File: config.mk
export PLATFORM = asap7
export DESIGN_NAME = muntjac_ras
export DESIGN_NICKNAME = d
export VERILOG_FILES = /design/src/rtl/muntjac_pkg.sv /design/src/rtl/muntjac_ras.sv
export SDC_FILE = /design/constraint.sdc
export NUM_CORES = 1
export LEC_CHECK = 0
export ABC_AREA = 1
export BUFFER_PORTS_ARGS = -buffer_cell BUFx2_ASAP7_75t_R
export CORE_ASPECT_RATIO = 1.75
export CORE_MARGIN = 2
export CORE_UTILIZATION = 40
export CORNER = WC
export CTS_BUF_LIST = BUFx16f_ASAP7_75t_R
export DETAILED_ROUTE_END_ITERATION = 6
export SLEW_MARGIN = 15
export SYNTH_ARGS = -nofsm -noshare
export SYNTH_HDL_FRONTEND = slang
export SYNTH_SLANG_ARGS = --single-unit
File: constraint.sdc
# times in ps, capacitances in fF
create_clock -name clk_i -period 490 [get_ports clk_i]
set_input_delay 24.5 -clock clk_i [delete_from_list [all_inputs] [get_ports clk_i]]
set_output_delay 24.5 -clock clk_i [all_outputs]
set_load 1 [all_outputs]
File: src/rtl/muntjac_pkg.sv
// Shared predictor types used across the fetch stage.
package muntjac_pkg;

    typedef enum logic [2:0] {
        BRANCH_NONE,
        BRANCH_UNTAKEN,
        BRANCH_TAKEN,
        BRANCH_JUMP,
        BRANCH_CALL,
        BRANCH_RET,
        BRANCH_YIELD
    } branch_type_e;

endpackage

File: src/rtl/muntjac_ras.sv
// Return address stack: pushes link on predicted calls, supplies return targets, restores checkpoints.
// Latency: updates land at the next clk_i edge; outputs are a pure function of current state.
// Backpressure: none; every cycle accepts one op, and a restore drops the concurrent pred op.
module muntjac_ras
    import muntjac_pkg::*;
#(
    parameter int unsigned AddrLen = 64,
    parameter int unsigned Depth = 8,
    localparam int unsigned PtrWidth = $clog2(Depth)
) (
    input  logic                clk_i,
    input  logic                rst_i,
    input  logic                pred_valid_i,
    input  branch_type_e        pred_branch_type_i,
    input  logic [AddrLen-1:0]  pred_link_i,
    output logic                ret_valid_o,
    output logic [AddrLen-1:0]  ret_addr_o,
    output logic [PtrWidth-1:0] ckpt_ptr_o,
    output logic [PtrWidth:0]   ckpt_cnt_o,
    output logic [AddrLen-1:0]  ckpt_top_o,
    input  logic                restore_valid_i,
    input  logic [PtrWidth-1:0] restore_ptr_i,
    input  logic [PtrWidth:0]   restore_cnt_i,
    input  logic [AddrLen-1:0]  restore_top_i
);

    localparam logic [PtrWidth:0]   DepthCnt = (PtrWidth + 1)'(Depth);
    localparam logic [PtrWidth-1:0] PtrOne   = PtrWidth'(1);
    localparam logic [PtrWidth:0]   CntOne   = (PtrWidth + 1)'(1);

    logic [AddrLen-2:0]  entry_q [Depth];
    logic [PtrWidth-1:0] ptr_q, ptr_d;
    logic [PtrWidth:0]   cnt_q, cnt_d;
    logic [PtrWidth:0]   restore_cnt;
    logic                push, pop;
    logic                wr_en;
    logic [PtrWidth-1:0] wr_idx;
    logic [AddrLen-2:0]  wr_dat;

    // A concurrent restore marks this cycle's prediction as wrong-path.
    assign push = pred_valid_i && !restore_valid_i && (pred_branch_type_i == BRANCH_CALL);
    assign pop  = pred_valid_i && !restore_valid_i && (pred_branch_type_i == BRANCH_RET)
                  && (cnt_q != '0);

    assign restore_cnt = (restore_cnt_i > DepthCnt) ? DepthCnt : restore_cnt_i;

    always_comb begin
        ptr_d  = ptr_q;
        cnt_d  = cnt_q;
        wr_en  = 1'b0;
        wr_idx = ptr_q;
        wr_dat = '0;
        if (restore_valid_i) begin
            ptr_d  = restore_ptr_i;
            cnt_d  = restore_cnt;
            wr_en  = 1'b1;
            wr_idx = restore_ptr_i;
            wr_dat = restore_top_i[AddrLen-1:1];
        end else if (push) begin
            // On overflow the write wraps onto the oldest entry; occupancy saturates.
            ptr_d  = ptr_q + PtrOne;
            cnt_d  = (cnt_q == DepthCnt) ? cnt_q : cnt_q + CntOne;
            wr_en  = 1'b1;
            wr_idx = ptr_q + PtrOne;
            wr_dat = pred_link_i[AddrLen-1:1];
        end else if (pop) begin
            ptr_d = ptr_q - PtrOne;
            cnt_d = cnt_q - CntOne;
        end
    end

    always_ff @(posedge clk_i) begin
        if (rst_i) begin
            ptr_q <= '0;
            cnt_q <= '0;
            for (int i = 0; i < Depth; i++) begin
                entry_q[i] <= '0;
            end
        end else begin
            ptr_q <= ptr_d;
            cnt_q <= cnt_d;
            if (wr_en) begin
                entry_q[wr_idx] <= wr_dat;
            end
        end
    end

    assign ret_valid_o = (cnt_q != '0);
    assign ret_addr_o  = {entry_q[ptr_q], 1'b0};
    assign ckpt_ptr_o  = ptr_q;
    assign ckpt_cnt_o  = cnt_q;
    assign ckpt_top_o  = {entry_q[ptr_q], 1'b0};

    a_push_pop_excl: assert property (@(posedge clk_i) disable iff (rst_i)
        $onehot0({push, pop}));
    a_cnt_bound: assert property (@(posedge clk_i) disable iff (rst_i)
        cnt_q <= DepthCnt);
    a_restore_cnt_legal: assert property (@(posedge clk_i) disable iff (rst_i)
        restore_valid_i |-> (restore_cnt_i <= DepthCnt));

endmodule

# Word-level counts from Yosys, hierarchy flattened
# Memory sizes are Yosys's and may differ from the RTL's. A register that Yosys moved wholly into a read port is not among the register bits.
# Cells that the tools add are included.
word_totals:
  regBits: 7
  ramBits: 504
  inputBits: 142
  word_cells: 45
  mem_count: 1
classes:
  addsub: 4
  magnitude_cmp: 1
  eq_ne: 4
  muxes: 24
  reduce_logical: 9
memory_table:
  columns: ["name", "depth", "word_bits", "read_ports", "rd_clocked_by_memory_dff", "write_ports", "line_no", "source"]
  rows:
  - ["entry_q", 8, 63, 1, 1, 8, "muntjac_ras.sv:31", "logic [AddrLen-2:0] entry_q [Depth];"]
ops:
  columns: ["op", "n"]
  rows:
  - ["$mux 63", 3]
  - ["$reduce_or 63->1", 1]
  - ["$mux 3", 8]
  - ["$mux 4", 5]
  - ["$mux 1", 8]
  - ["$eq 3x3->1 const B", 2]
  - ["$add 4x1->4 const B", 1]
  - ["$eq 4x4->1 const B", 1]
  - ["$gt 4x4->1 const B", 1]
  - ["$logic_and 1x1->1", 4]
  - ["$reduce_bool 4->1", 1]
  - ["$sub 4x1->4 const B", 1]
  - ["$add 3x1->3 const B", 1]
  - ["$ne 3x3->1 const B", 1]
  - ["$reduce_bool 3->1", 1]
  - ["$sub 3x1->3 const B", 1]
  - ["$reduce_and 2->1", 1]
  - ["$logic_not 1->1", 1]

# Logic depth before layout (Yosys ltp)
# Gate-level depths: netlist (run 1).
depth:
  ltp_word: 10
  mapped_depth: 12
  ltp_nobuf: 9

# Worst setup path before layout (run 1)
# No wires, ideal clock.
synth_path:
  path_type: "reg2reg"
  start: "register ptr_q[0] (netlist: ckpt_ptr_o[0])"
  end: "memory entry_q[4][10] (netlist name)"
  setup_ps: 29.9
  t_arrival_ps: 425.2
  required_ps: 460.1
  setup_slack_ps: 34.9
  path_stages_with_launch: 12
  cell_sequence: "DFFHQNx1 BUFx3 AND2x2 NOR2x1 INVx1 NOR2x1 NOR2x2 NAND2x1 OAI21x1 BUFx2 BUFx2 OAI21x1"
synth_rtl:
  columns: ["item", "line_no", "source"]
  rows:
  - ["from (decl)", "muntjac_ras.sv:32", "logic [PtrWidth-1:0] ptr_q, ptr_d;"]
  - ["from (signal assigned)", "muntjac_ras.sv:80", "ptr_q <= ptr_d;"]
  - ["to (decl)", "muntjac_ras.sv:31", null]

==> qor.csv, run 1 <==
metric;value;unit
synthTopCellsByCount;OAI21x1 (582), DFFHQNx1 (514), AO21x1 (508), NAND3x1 (506), BUFx2 (318);
status;finished, violations left;
hold_viol_final;0;
io_buffers;273;
antenna_cells;0;
pwr-share-seq;44.7;%
area_growth;11.6;%
yosysUniqueCellTypes;32;
clock_sinks;514;
synth.most_common_cell;OAI21x1;
drive_gt1_share;26.3;%
slowest_stage;DFFHQNx3;
clkTransAtPathRegs;26;ps
nets;3160;
synth_area;407;um^2
dp_hpwl;7.24;mm
tightest_slew;262;ps
cp_max_fo;49;
first_pass_iters;6;
avgSynthCellArea;0.144;um^2
p_int;1.59;mW
start_kind;flop;
yosys-top-cells-area;DFFHQNx1 (37%), NAND3x1 (20%), OAI21x1 (17%);
cap_violations;0;
r2r-end;entry_q[5][23];
setup_violations;126;
async_reset_ff_share;0;%
p_sw;707;uW
grt_pass1_wl;15.4;mm
p_comb_share;25.9;%
clock_skew;11.0;ps
final_antenna_net_count;0;
die_area;0.00130;mm^2
tns;-7475;ps
worstPathRequired;466;ps
path_class;reg -> out;
hp-class;in -> reg;
synth_seq_cells;514;
synth_top_area_cell;DFFHQNx1;
period_share;114;%
wl_m4;962;um
drc;0;
swShare;30.7;%
vias;28250;
min_period;558;ps
grt_max_degree;100;
r2r_setup_slack;2;ps
routed-wl-m3;5.93;mm
violations;setup timing;
relSlewSlack;18.3;%
min_from;restore_ptr_i[1];
arrival;534;ps
numCtsBuffers;27;
clockPowerShare;29.4;%
overflow;0;
globalplace.congestion;0.562;
synth-main-ff-cell;DFFHQNx1;
p_leak;5860;nW
floorplan.initialDensity;40.4;%
rsz0062_at_grt;true;
first_iter_violations;539;
r2r-start;ckpt_ptr_o[0];
crit_buf_inv;3;
critPathCaptureType;output port;
io_pins;278;
ys_seq_area_share;36.9;%
hold_depth;4;
p_per_area;5080;mW/mm^2
die_x;28.1;um
synth_top_cell_area_share;36.9;%
clockBufferDepth;3;
grt_usage;9.28;%
clkLatencyLatePin;112;ps
crit_chain;BUFx3, BUFx16f, AO21x1, AO21x1, AO21x1, OAI21x1, BUFx3;
drt-vias-per-instance;8.44;
wirelength;11.0;mm
grt_pass1_vias;25596;
vdd_drop_max;0.00268;V
cp_common_cell;AO21x1;
wl_m2;3.87;mm
post_drt_wl_per_cell;3.28;um
netlist_instances;2819;
fillers;4755;
die_h;46.2;um
fmaxAchievable;1790;MHz
core;0.00101;mm^2
cts_tree;built;
maxSlewViolCount;0;
worst_slack;-68.3;ps
ff2ff_path_depth;8;
power;2.31;mW
clockRootBuffer;BUFx16f;
path_delay_family;compound AO/OA/AOI/OAI gates;
cpPeakStageDelay;124;ps
cts_max_level;1;
synth_warnings;1;
num_rows;155;
==> timing repair <==
action / 4_1_cts / 5_1_grt
resized for setup: 69 / 220
setup buffers: 1 / 25
cloned: 2 / 27
hold endpoints to repair: 6 / 0
hold buffers: 10 / 0
pin swaps: 0 / 14
endpoints found under the setup margin: 169 / 532
==> final cells by class <==
cell class                 instances  area, um^2  area share (%)
timing repair buffer             582        60.2            13.3
multi-input combinational       1864         222            49.0
sequential                       514         150            33.1
inverter                          24        1.34           0.296
timing repair inverter             2       0.175          0.0386
tie                                2      0.0875          0.0193
clock buffer                      29        9.30            2.05
tap                              310        9.04            1.99
clock inverter                    21        1.34           0.296
==> power groups by stage <==
stage	registers (mW)	logic, mW	clock network [mW]
CTS	1.03	0.552	0.681
detailed placement	1.06	0.540	0
finish	1.03	0.598	0.677
global route	1.03	0.622	0.710
global placement	1.06	0.537	0
floorplan	1.06	0.421	0
==> through the flow <==
stage | util, % | instances | hold slack, ps | area (um^2) | worst slack (ps)
after CTS | 43.9 | 3297 | 6.96 | 441 | -76.8
after floorplan | - | 2820 | 15.8 | 407 | 34.9
after global placement | 42.5 | 3234 | 59.5 | 427 | 2.11
final | 45.1 | 3348 | 15.4 | 454 | -68.3
after detailed placement | 42.5 | 3234 | 60.4 | 427 | -1.79
after global routing | 45.1 | 3348 | 9.33 | 454 | -88.2
==> routing by layer <==
layer | vias up | global-route usage [%] | share of wire [%]
M1 | 10298 | - | -
M2 | 16132 | 20.0 | 35
M3 | 1634 | 21.1 | 54
M4 | 186 | 1.85 | 8.8
M5 | 0 | 1.55 | 2.1
M6 | 0 | 0 | 0
M7 | - | 0 | 0
==> worst max-delay path by stage <==
stage	cells after the start	slack (ps)	end	from
3_5_place_dp	8	-2	entry_q[6][23]	ckpt_ptr_o[0]
6_report	7	-68	ret_addr_o[29]	flop
3_3_place_gp	8	2	entry_q[6][19]	ckpt_ptr_o[0]
2_1_floorplan	11	35	entry_q[4][10]	ckpt_ptr_o[0]
4_1_cts	8	-77	ret_addr_o[17]	flop
5_1_grt	9	-88	ckpt_top_o[17]	flop
==> logic make-up (layout without fill, tap and decap cells) <==
kind of cell	count (synthesis)	after routing	share of synthesized area, %
other	1	2	0.0108
and+or+nand+nor	626	626	22.7
AOI/OAI and AO/OA	1231	1231	31.4
xor gates and xnor gates	6	6	0.237
adders and majority gates	1	1	0.0502
buffers and inverters	440	658	8.66
DFF	514	514	36.9
==> sequential cells by signal (all words and copies together), names as in the netlist, named ones only <==
| name | cells |
|---|---|
| ckpt_ptr_o | 3 |
| ckpt_cnt_o | 4 |
| entry_q | 504 |
==> cell usage in the layout, fill, tap and decap left out, drive strengths merged, types with 2 or more instances in the layout <==
cell	instances
INV	47
NOR3	5
AO32	63
NAND2	21
NOR2	18
OAI21	582
OR3	2
BUF	611
AOI21	10
AND2	70
AO21	508
OA21	65
XOR2	6
DFFHQN	514
AND3	3
TIELO	2
NAND3	506
==> worst reg2reg max path, stage delays in order, from the launching register on <==
cell	delay, ps
DFFHQNx1	98
BUFx2	45
BUFx2	41
NAND2x2	31
AOI21x1	33
BUFx6f	45
BUFx12f	48
NAND3x2	106
OAI21x1	26
No activity file was read; power rests on OpenSTA's default activity.
==> inputs of run 2 (changes only) <==
- TNS_END_PERCENT: unset -> 1
==> qor.csv, run 2 (synthesized netlist as in run 1, its figures left out) <==
metric;value;unit;change
hp-class;in -> reg;;unchanged
setup_violations;126;;unchanged
area_growth;9.33;%;was 11.6%
dr.max_layer_used;M5;;unchanged
utilization;44.2;%;was 45.1%
cts_tree;built;;unchanged
grt_pass1_vias;25623;;was 25596
clock_sinks;514;;unchanged
nets;3115;;was 3160
period_share;115;%;was 114%
grt_usage;9.27;%;was 9.28%
die_area;0.00130;mm^2;unchanged
routed-wl-m3;5.62;mm;was 5.93 mm
violations;setup timing;;unchanged
io_pins;278;;unchanged
hold_depth;4;;unchanged
drc;0;;unchanged
arrival;540;ps;was 534 ps
cp_max_fo;99;;was 49
drive_gt1_share;25.0;%;was 26.3%
drt-vias-per-instance;8.35;;was 8.44
tightest_slew;236;ps;was 262 ps
ff2ff_path_depth;9;;was 8
numCtsBuffers;27;;unchanged
overflow;0;;unchanged
core;0.00101;mm^2;unchanged
globalplace.congestion;0.562;;unchanged
cts_max_level;1;;unchanged
antenna_cells;0;;unchanged
place_ws;-1.79;ps;unchanged
grt_pass1_wl;15.4;mm;about the same
layout_common_cells;OAI21x1 (582), DFFHQNx1 (511), AO21x1 (507), NAND3x1 (505), BUFx2 (261);;was OAI21x1 (582), DFFHQNx1 (511), AO21x1 (507), NAND3x1 (503), BUFx2 (262)
maxSlewViolCount;0;;unchanged
power;2.27;mW;was 2.31 mW
die_x;28.1;um;unchanged
io_buffers;273;;unchanged
relSlewSlack;26.3;%;was 18.3%
final_antenna_net_count;0;;unchanged
p_per_area;5110;mW/mm^2;was 5080 mW/mm^2
start_kind;flop;;unchanged
min_period;564;ps;was 558 ps
vdd_drop_max;0.00266;V;was 0.00268 V
final_common_cell;OAI21x1;;unchanged
wl_m4;869;um;was 962 um
hold_viol_final;0;;unchanged
status;finished, violations left;;unchanged
critPathCaptureType;output port;;unchanged
num_rows;155;;unchanged
clkLatencyLatePin;112;ps;about the same
p_leak;5620;nW;was 5860 nW
floorplan.initialDensity;40.4;%;unchanged
clock_skew;10.9;ps;was 11.0 ps
wl_m2;3.74;mm;was 3.87 mm
die_h;46.2;um;unchanged
vias;27582;;was 28250
rsz0062_at_grt;true;;unchanged
clockRootBuffer;BUFx16f;;unchanged
first_iter_violations;498;;was 539
largest_reg_flops;504;;unchanged
post_drt_wl_per_cell;3.17;um;was 3.28 um
cap_violations;0;;unchanged
clkTransAtPathRegs;26;ps;about the same
first_pass_iters;6;;unchanged
dp_hpwl;7.24;mm;unchanged
wirelength;10.5;mm;was 11.0 mm
fmaxAchievable;1770;MHz;was 1790 MHz
clockBufferDepth;3;;unchanged
worstPathRequired;466;ps;about the same
path_class;reg -> out;;unchanged
top_register;entry_q;;unchanged
grt_max_degree;100;;unchanged
worst_slack;-74.0;ps;was -68.3 ps
==> run 2: cell types whose count changed in the layout (fill, tap and decap cells not counted), moves of 3 or more <==
cell / change
BUFx4: -5
BUFx10: -3
BUFx8: +3
BUFx3: -8
BUFx4f: -3
BUFx12f: -19
BUFx6f: -5
==> run 2: area by class of cell <==
type	instances	area (um^2)
clock inverter	21	1.34
inverter	24	1.31
multi-input combinational	1864	222
tie	2	0.0875
tap	310	9.04
clock buffer	29	9.30
fill	4730	561
timing repair buffer	539	51.8
sequential	514	150
==> run 2: path summary, 6_finish.rpt <==
check | to | slack, ps | start
max | ret_addr_o[33] | -74 | flop
min | flop | 16 | restore_ptr_i[1]
max reg2reg | entry_q[0][22] | 5 | ckpt_ptr_o[0]
min reg2reg | entry_q[3][46] | 75 | entry_q[3][46]
==> run 2: layer usage <==
metal / vias to the layer above / track usage, %
M1: 10211 / -
M6: 0 / 0
M5: 0 / 1.57
M3: 1551 / 21.1
M2: 15661 / 19.9
M4: 159 / 1.86
M7: - / 0
==> run 2: what timing repair did <==
item	in CTS	in global routing
cloned	1	3
gates resized for setup	30	151
endpoints found under the setup margin	169	531
setup buffers	1	4
pin swaps	0	5
hold endpoints to repair	6	0
hold buffers	10	0
==> run 2: critical path, stage by stage (launching register included) <==
cell and delay [ps]:
DFFHQNx3 127, BUFx16f 54, AO21x1 57, AO21x1 34, AO21x1 35, OAI21x1 21
BUFx2 48
==> run 2: report_power, final <==
group | total (mW) | switching [mW] | internal, mW
Combinational | 0.565 | 0.330 | 0.231
Sequential | 1.03 | 0.0161 | 1.01
Clock | 0.675 | 0.346 | 0.328
Total | 2.27 | 0.692 | 1.57
==> run 2: metrics by stage <==
step	std cells	hold WS [ps]	cell area, um^2	setup TNS (ps)
4_1_cts	3296	6.96	440	-8789
6_report	3303	16.0	445	-8027
3_5_place_dp	3234	60.4	427	-2.37
2_1_floorplan	2820	15.8	407	0
5_1_grt	3303	9.54	445	-10653
3_3_place_gp	3234	59.5	427	0
==> inputs of run 3 (changes only) <==
- BUFFER_PORTS_ARGS: -buffer_cell BUFx2_ASAP7_75t_R -> unset
- CORE_UTILIZATION: 40 -> 55
- DONT_BUFFER_PORTS: unset -> 1
- PLACE_DENSITY: unset -> 0.73
==> qor.csv, run 3 (synthesized netlist as in run 1, its figures left out) <==
metric;value;unit;change
status;finished, violations left;;unchanged
violations;setup timing;;unchanged
nets;2785;;was 3115
power;2.20;mW;was 2.27 mW
first_iter_violations;505;;was 498
first_pass_iters;5;;was 6
p_leak;5220;nW;was 5620 nW
setup_violations;130;;was 126
seq_area;150;um^2;unchanged
cts_tree;built;;unchanged
clkLatencyLatePin;112;ps;about the same
dpl_cell_area;400;um^2;was 427 um^2
largest_reg_flops;504;;unchanged
period_share;105;%;was 115%
final_antenna_net_count;0;;unchanged
globalplace.congestion;0.565;;was 0.562
clockBufferDepth;3;;unchanged
post_drt_wl_per_cell;3.28;um;was 3.17 um
fin_area;421;um^2;was 445 um^2
hold_ws;10.4;ps;was 16.0 ps
vias;26454;;was 27582
utilization;57.7;%;was 44.2%
die_h;40.0;um;was 46.2 um
overflow;0;;unchanged
min_period;515;ps;was 564 ps
fillers;3337;;was 4730
cts_max_level;1;;unchanged
grt_max_degree;68;;was 100
drive_gt1_share;15.6;%;was 25.0%
floorplan.initialDensity;55.8;%;was 40.4%
die_area;981;um^2;was 0.00130 mm^2
path_class;reg -> out;;unchanged
routed-wl-m3;5.24;mm;was 5.62 mm
hold_viol_final;0;;unchanged
drt-vias-per-instance;9.04;;was 8.35
cap_violations;0;;unchanged
cp_max_fo;27;;was 99
fmaxAchievable;1940;MHz;was 1770 MHz
multiInputGateArea;222;um^2;about the same
arrival;490;ps;was 540 ps
path_delay_family;compound AO/OA/AOI/OAI gates;;unchanged
tightest_slew;237;ps;was 236 ps
critPathCaptureType;output port;;unchanged
core;729;um^2;was 0.00101 mm^2
crit_buf_inv;2;;unchanged
dp_hpwl;6.37;mm;was 7.24 mm
vdd_drop_max;0.00375;V;was 0.00266 V
wirelength;9.60;mm;was 10.5 mm
wl_m4;1.00;mm;was 869 um
maxSlewViolCount;0;;unchanged
p_per_area;5230;mW/mm^2;was 5110 mW/mm^2
crit_chain;BUFx12f, BUFx6f, AO21x1, AO21x1, AO21x1, OAI21x1;;was BUFx16f, AO21x1, AO21x1, AO21x1, OAI21x1, BUFx2
worstPathRequired;466;ps;about the same
wl_m2;3.11;mm;was 3.74 mm
grt_pass1_wl;14.3;mm;was 15.4 mm
clock_skew;10.3;ps;was 10.9 ps
io_buffers;0;;was 273
layout_common_cells;OAI21x1 (582), DFFHQNx1 (511), AO21x1 (508), NAND3x1 (506);;was OAI21x1 (582), DFFHQNx1 (511), AO21x1 (507), NAND3x1 (505), BUFx2 (261)
drc;0;;unchanged
clockRootBuffer;BUFx16f;;unchanged
numCtsBuffers;27;;unchanged
die_x;24.6;um;was 28.1 um
worst_slack;-24.6;ps;was -74.0 ps
cp_common_cell;AO21x1;;unchanged
io_pins;278;;unchanged
dr.max_layer_used;M7;;was M5
slowest_stage;DFFHQNx3;;unchanged
rsz0062_at_grt;true;;unchanged
grt_usage;11.2;%;was 9.27%
grt_pass1_vias;24594;;was 25623
num_rows;132;;was 155
antenna_cells;0;;unchanged
clock_sinks;514;;unchanged
hp-class;in -> reg;;unchanged
clkTransAtPathRegs;24;ps;was 26 ps
top_register;entry_q;;unchanged
final_common_cell;OAI21x1;;unchanged
cpPeakStageDelay;133;ps;was 127 ps
relSlewSlack;25.8;%;was 26.3%
start_kind;flop;;unchanged
area_growth;3.44;%;was 9.33%
## run 3: changes by cell type in the layout (fill, tap and decap cells not counted), moves of 2 or more
cell	change
BUFx10	+4
BUFx12f	+6
BUFx16f	+5
BUFx2	-213
BUFx3	-135
INVx1	+2
## run 3: final cells by class
class | instances | area share, %
Clock buffer | 29 | 2.21
Clock inverter | 21 | 0.388
Inverter | 24 | 0.336
Multi-Input combinational cell | 1864 | 52.7
Sequential cell | 514 | 35.6
Tap cell | 264 | 1.83
Tie cell | 2 | 0.0208
Timing Repair Buffer | 208 | 6.84
Timing Repair inverter | 1 | 0.0208
## run 3: metrics by stage
stage / setup slack [ps] / instances / TNS [ps]
finish: -24.6 / 2927 / -1989
global route: -37.9 / 2927 / -4652
CTS: -29.3 / 2924 / -3030
detailed placement: 0.863 / 2836 / 0
global placement: 8.62 / 2836 / 0
floorplan: 34.9 / 2820 / 0
## run 3: repair_timing
| action | in CTS | in global routing |
|---|---|---|
| setup endpoints to repair | 249 | 450 |
| hold buffers | 18 | 0 |
| resized for setup | 81 | 40 |
| setup buffers | 9 | 0 |
| cloned | 11 | 3 |
| endpoints found under the hold margin | 10 | 0 |
| pin swaps | 1 | 2 |
## run 3: worst reg2reg max path: stages (launching register included)
cell      delay (ps)
DFFHQNx1         106
AND2x2            52
NOR2x1            29
INVx1             22
NOR2x1            28
NOR2x2            34
NOR2x1            43
BUFx6f            48
BUFx5             58
NAND3x1           25
OAI21x1           18
## run 3: where the power goes
group	switching (mW)	internal, mW	total [mW]
clock	0.345	0.330	0.675
sequential	0.0160	1.01	1.03
combinational	0.311	0.182	0.497
total	0.672	1.53	2.20
## run 3: final timing paths
| check | depth (start not counted) | start | slack [ps] | endpoint |
|---|---|---|---|---|
| setup / recovery | 6 | flop | -25 | ckpt_top_o[21] |
| hold / removal | 3 | restore_top_i[26] | 10 | entry_q[6][25] |
| setup reg to reg | 10 | ckpt_ptr_o[1] | -2 | entry_q[7][31] |
| hold reg to reg | 1 | entry_q[7][21] | 75 | entry_q[7][21] |
## run 3: layer usage
metal	global-route usage [%]	vias to the layer above
M7	0.101	-
M6	0.00618	4
M5	1.76	6
M4	2.69	211
M3	26.1	1728
M2	23.2	14953
M1	-	9552
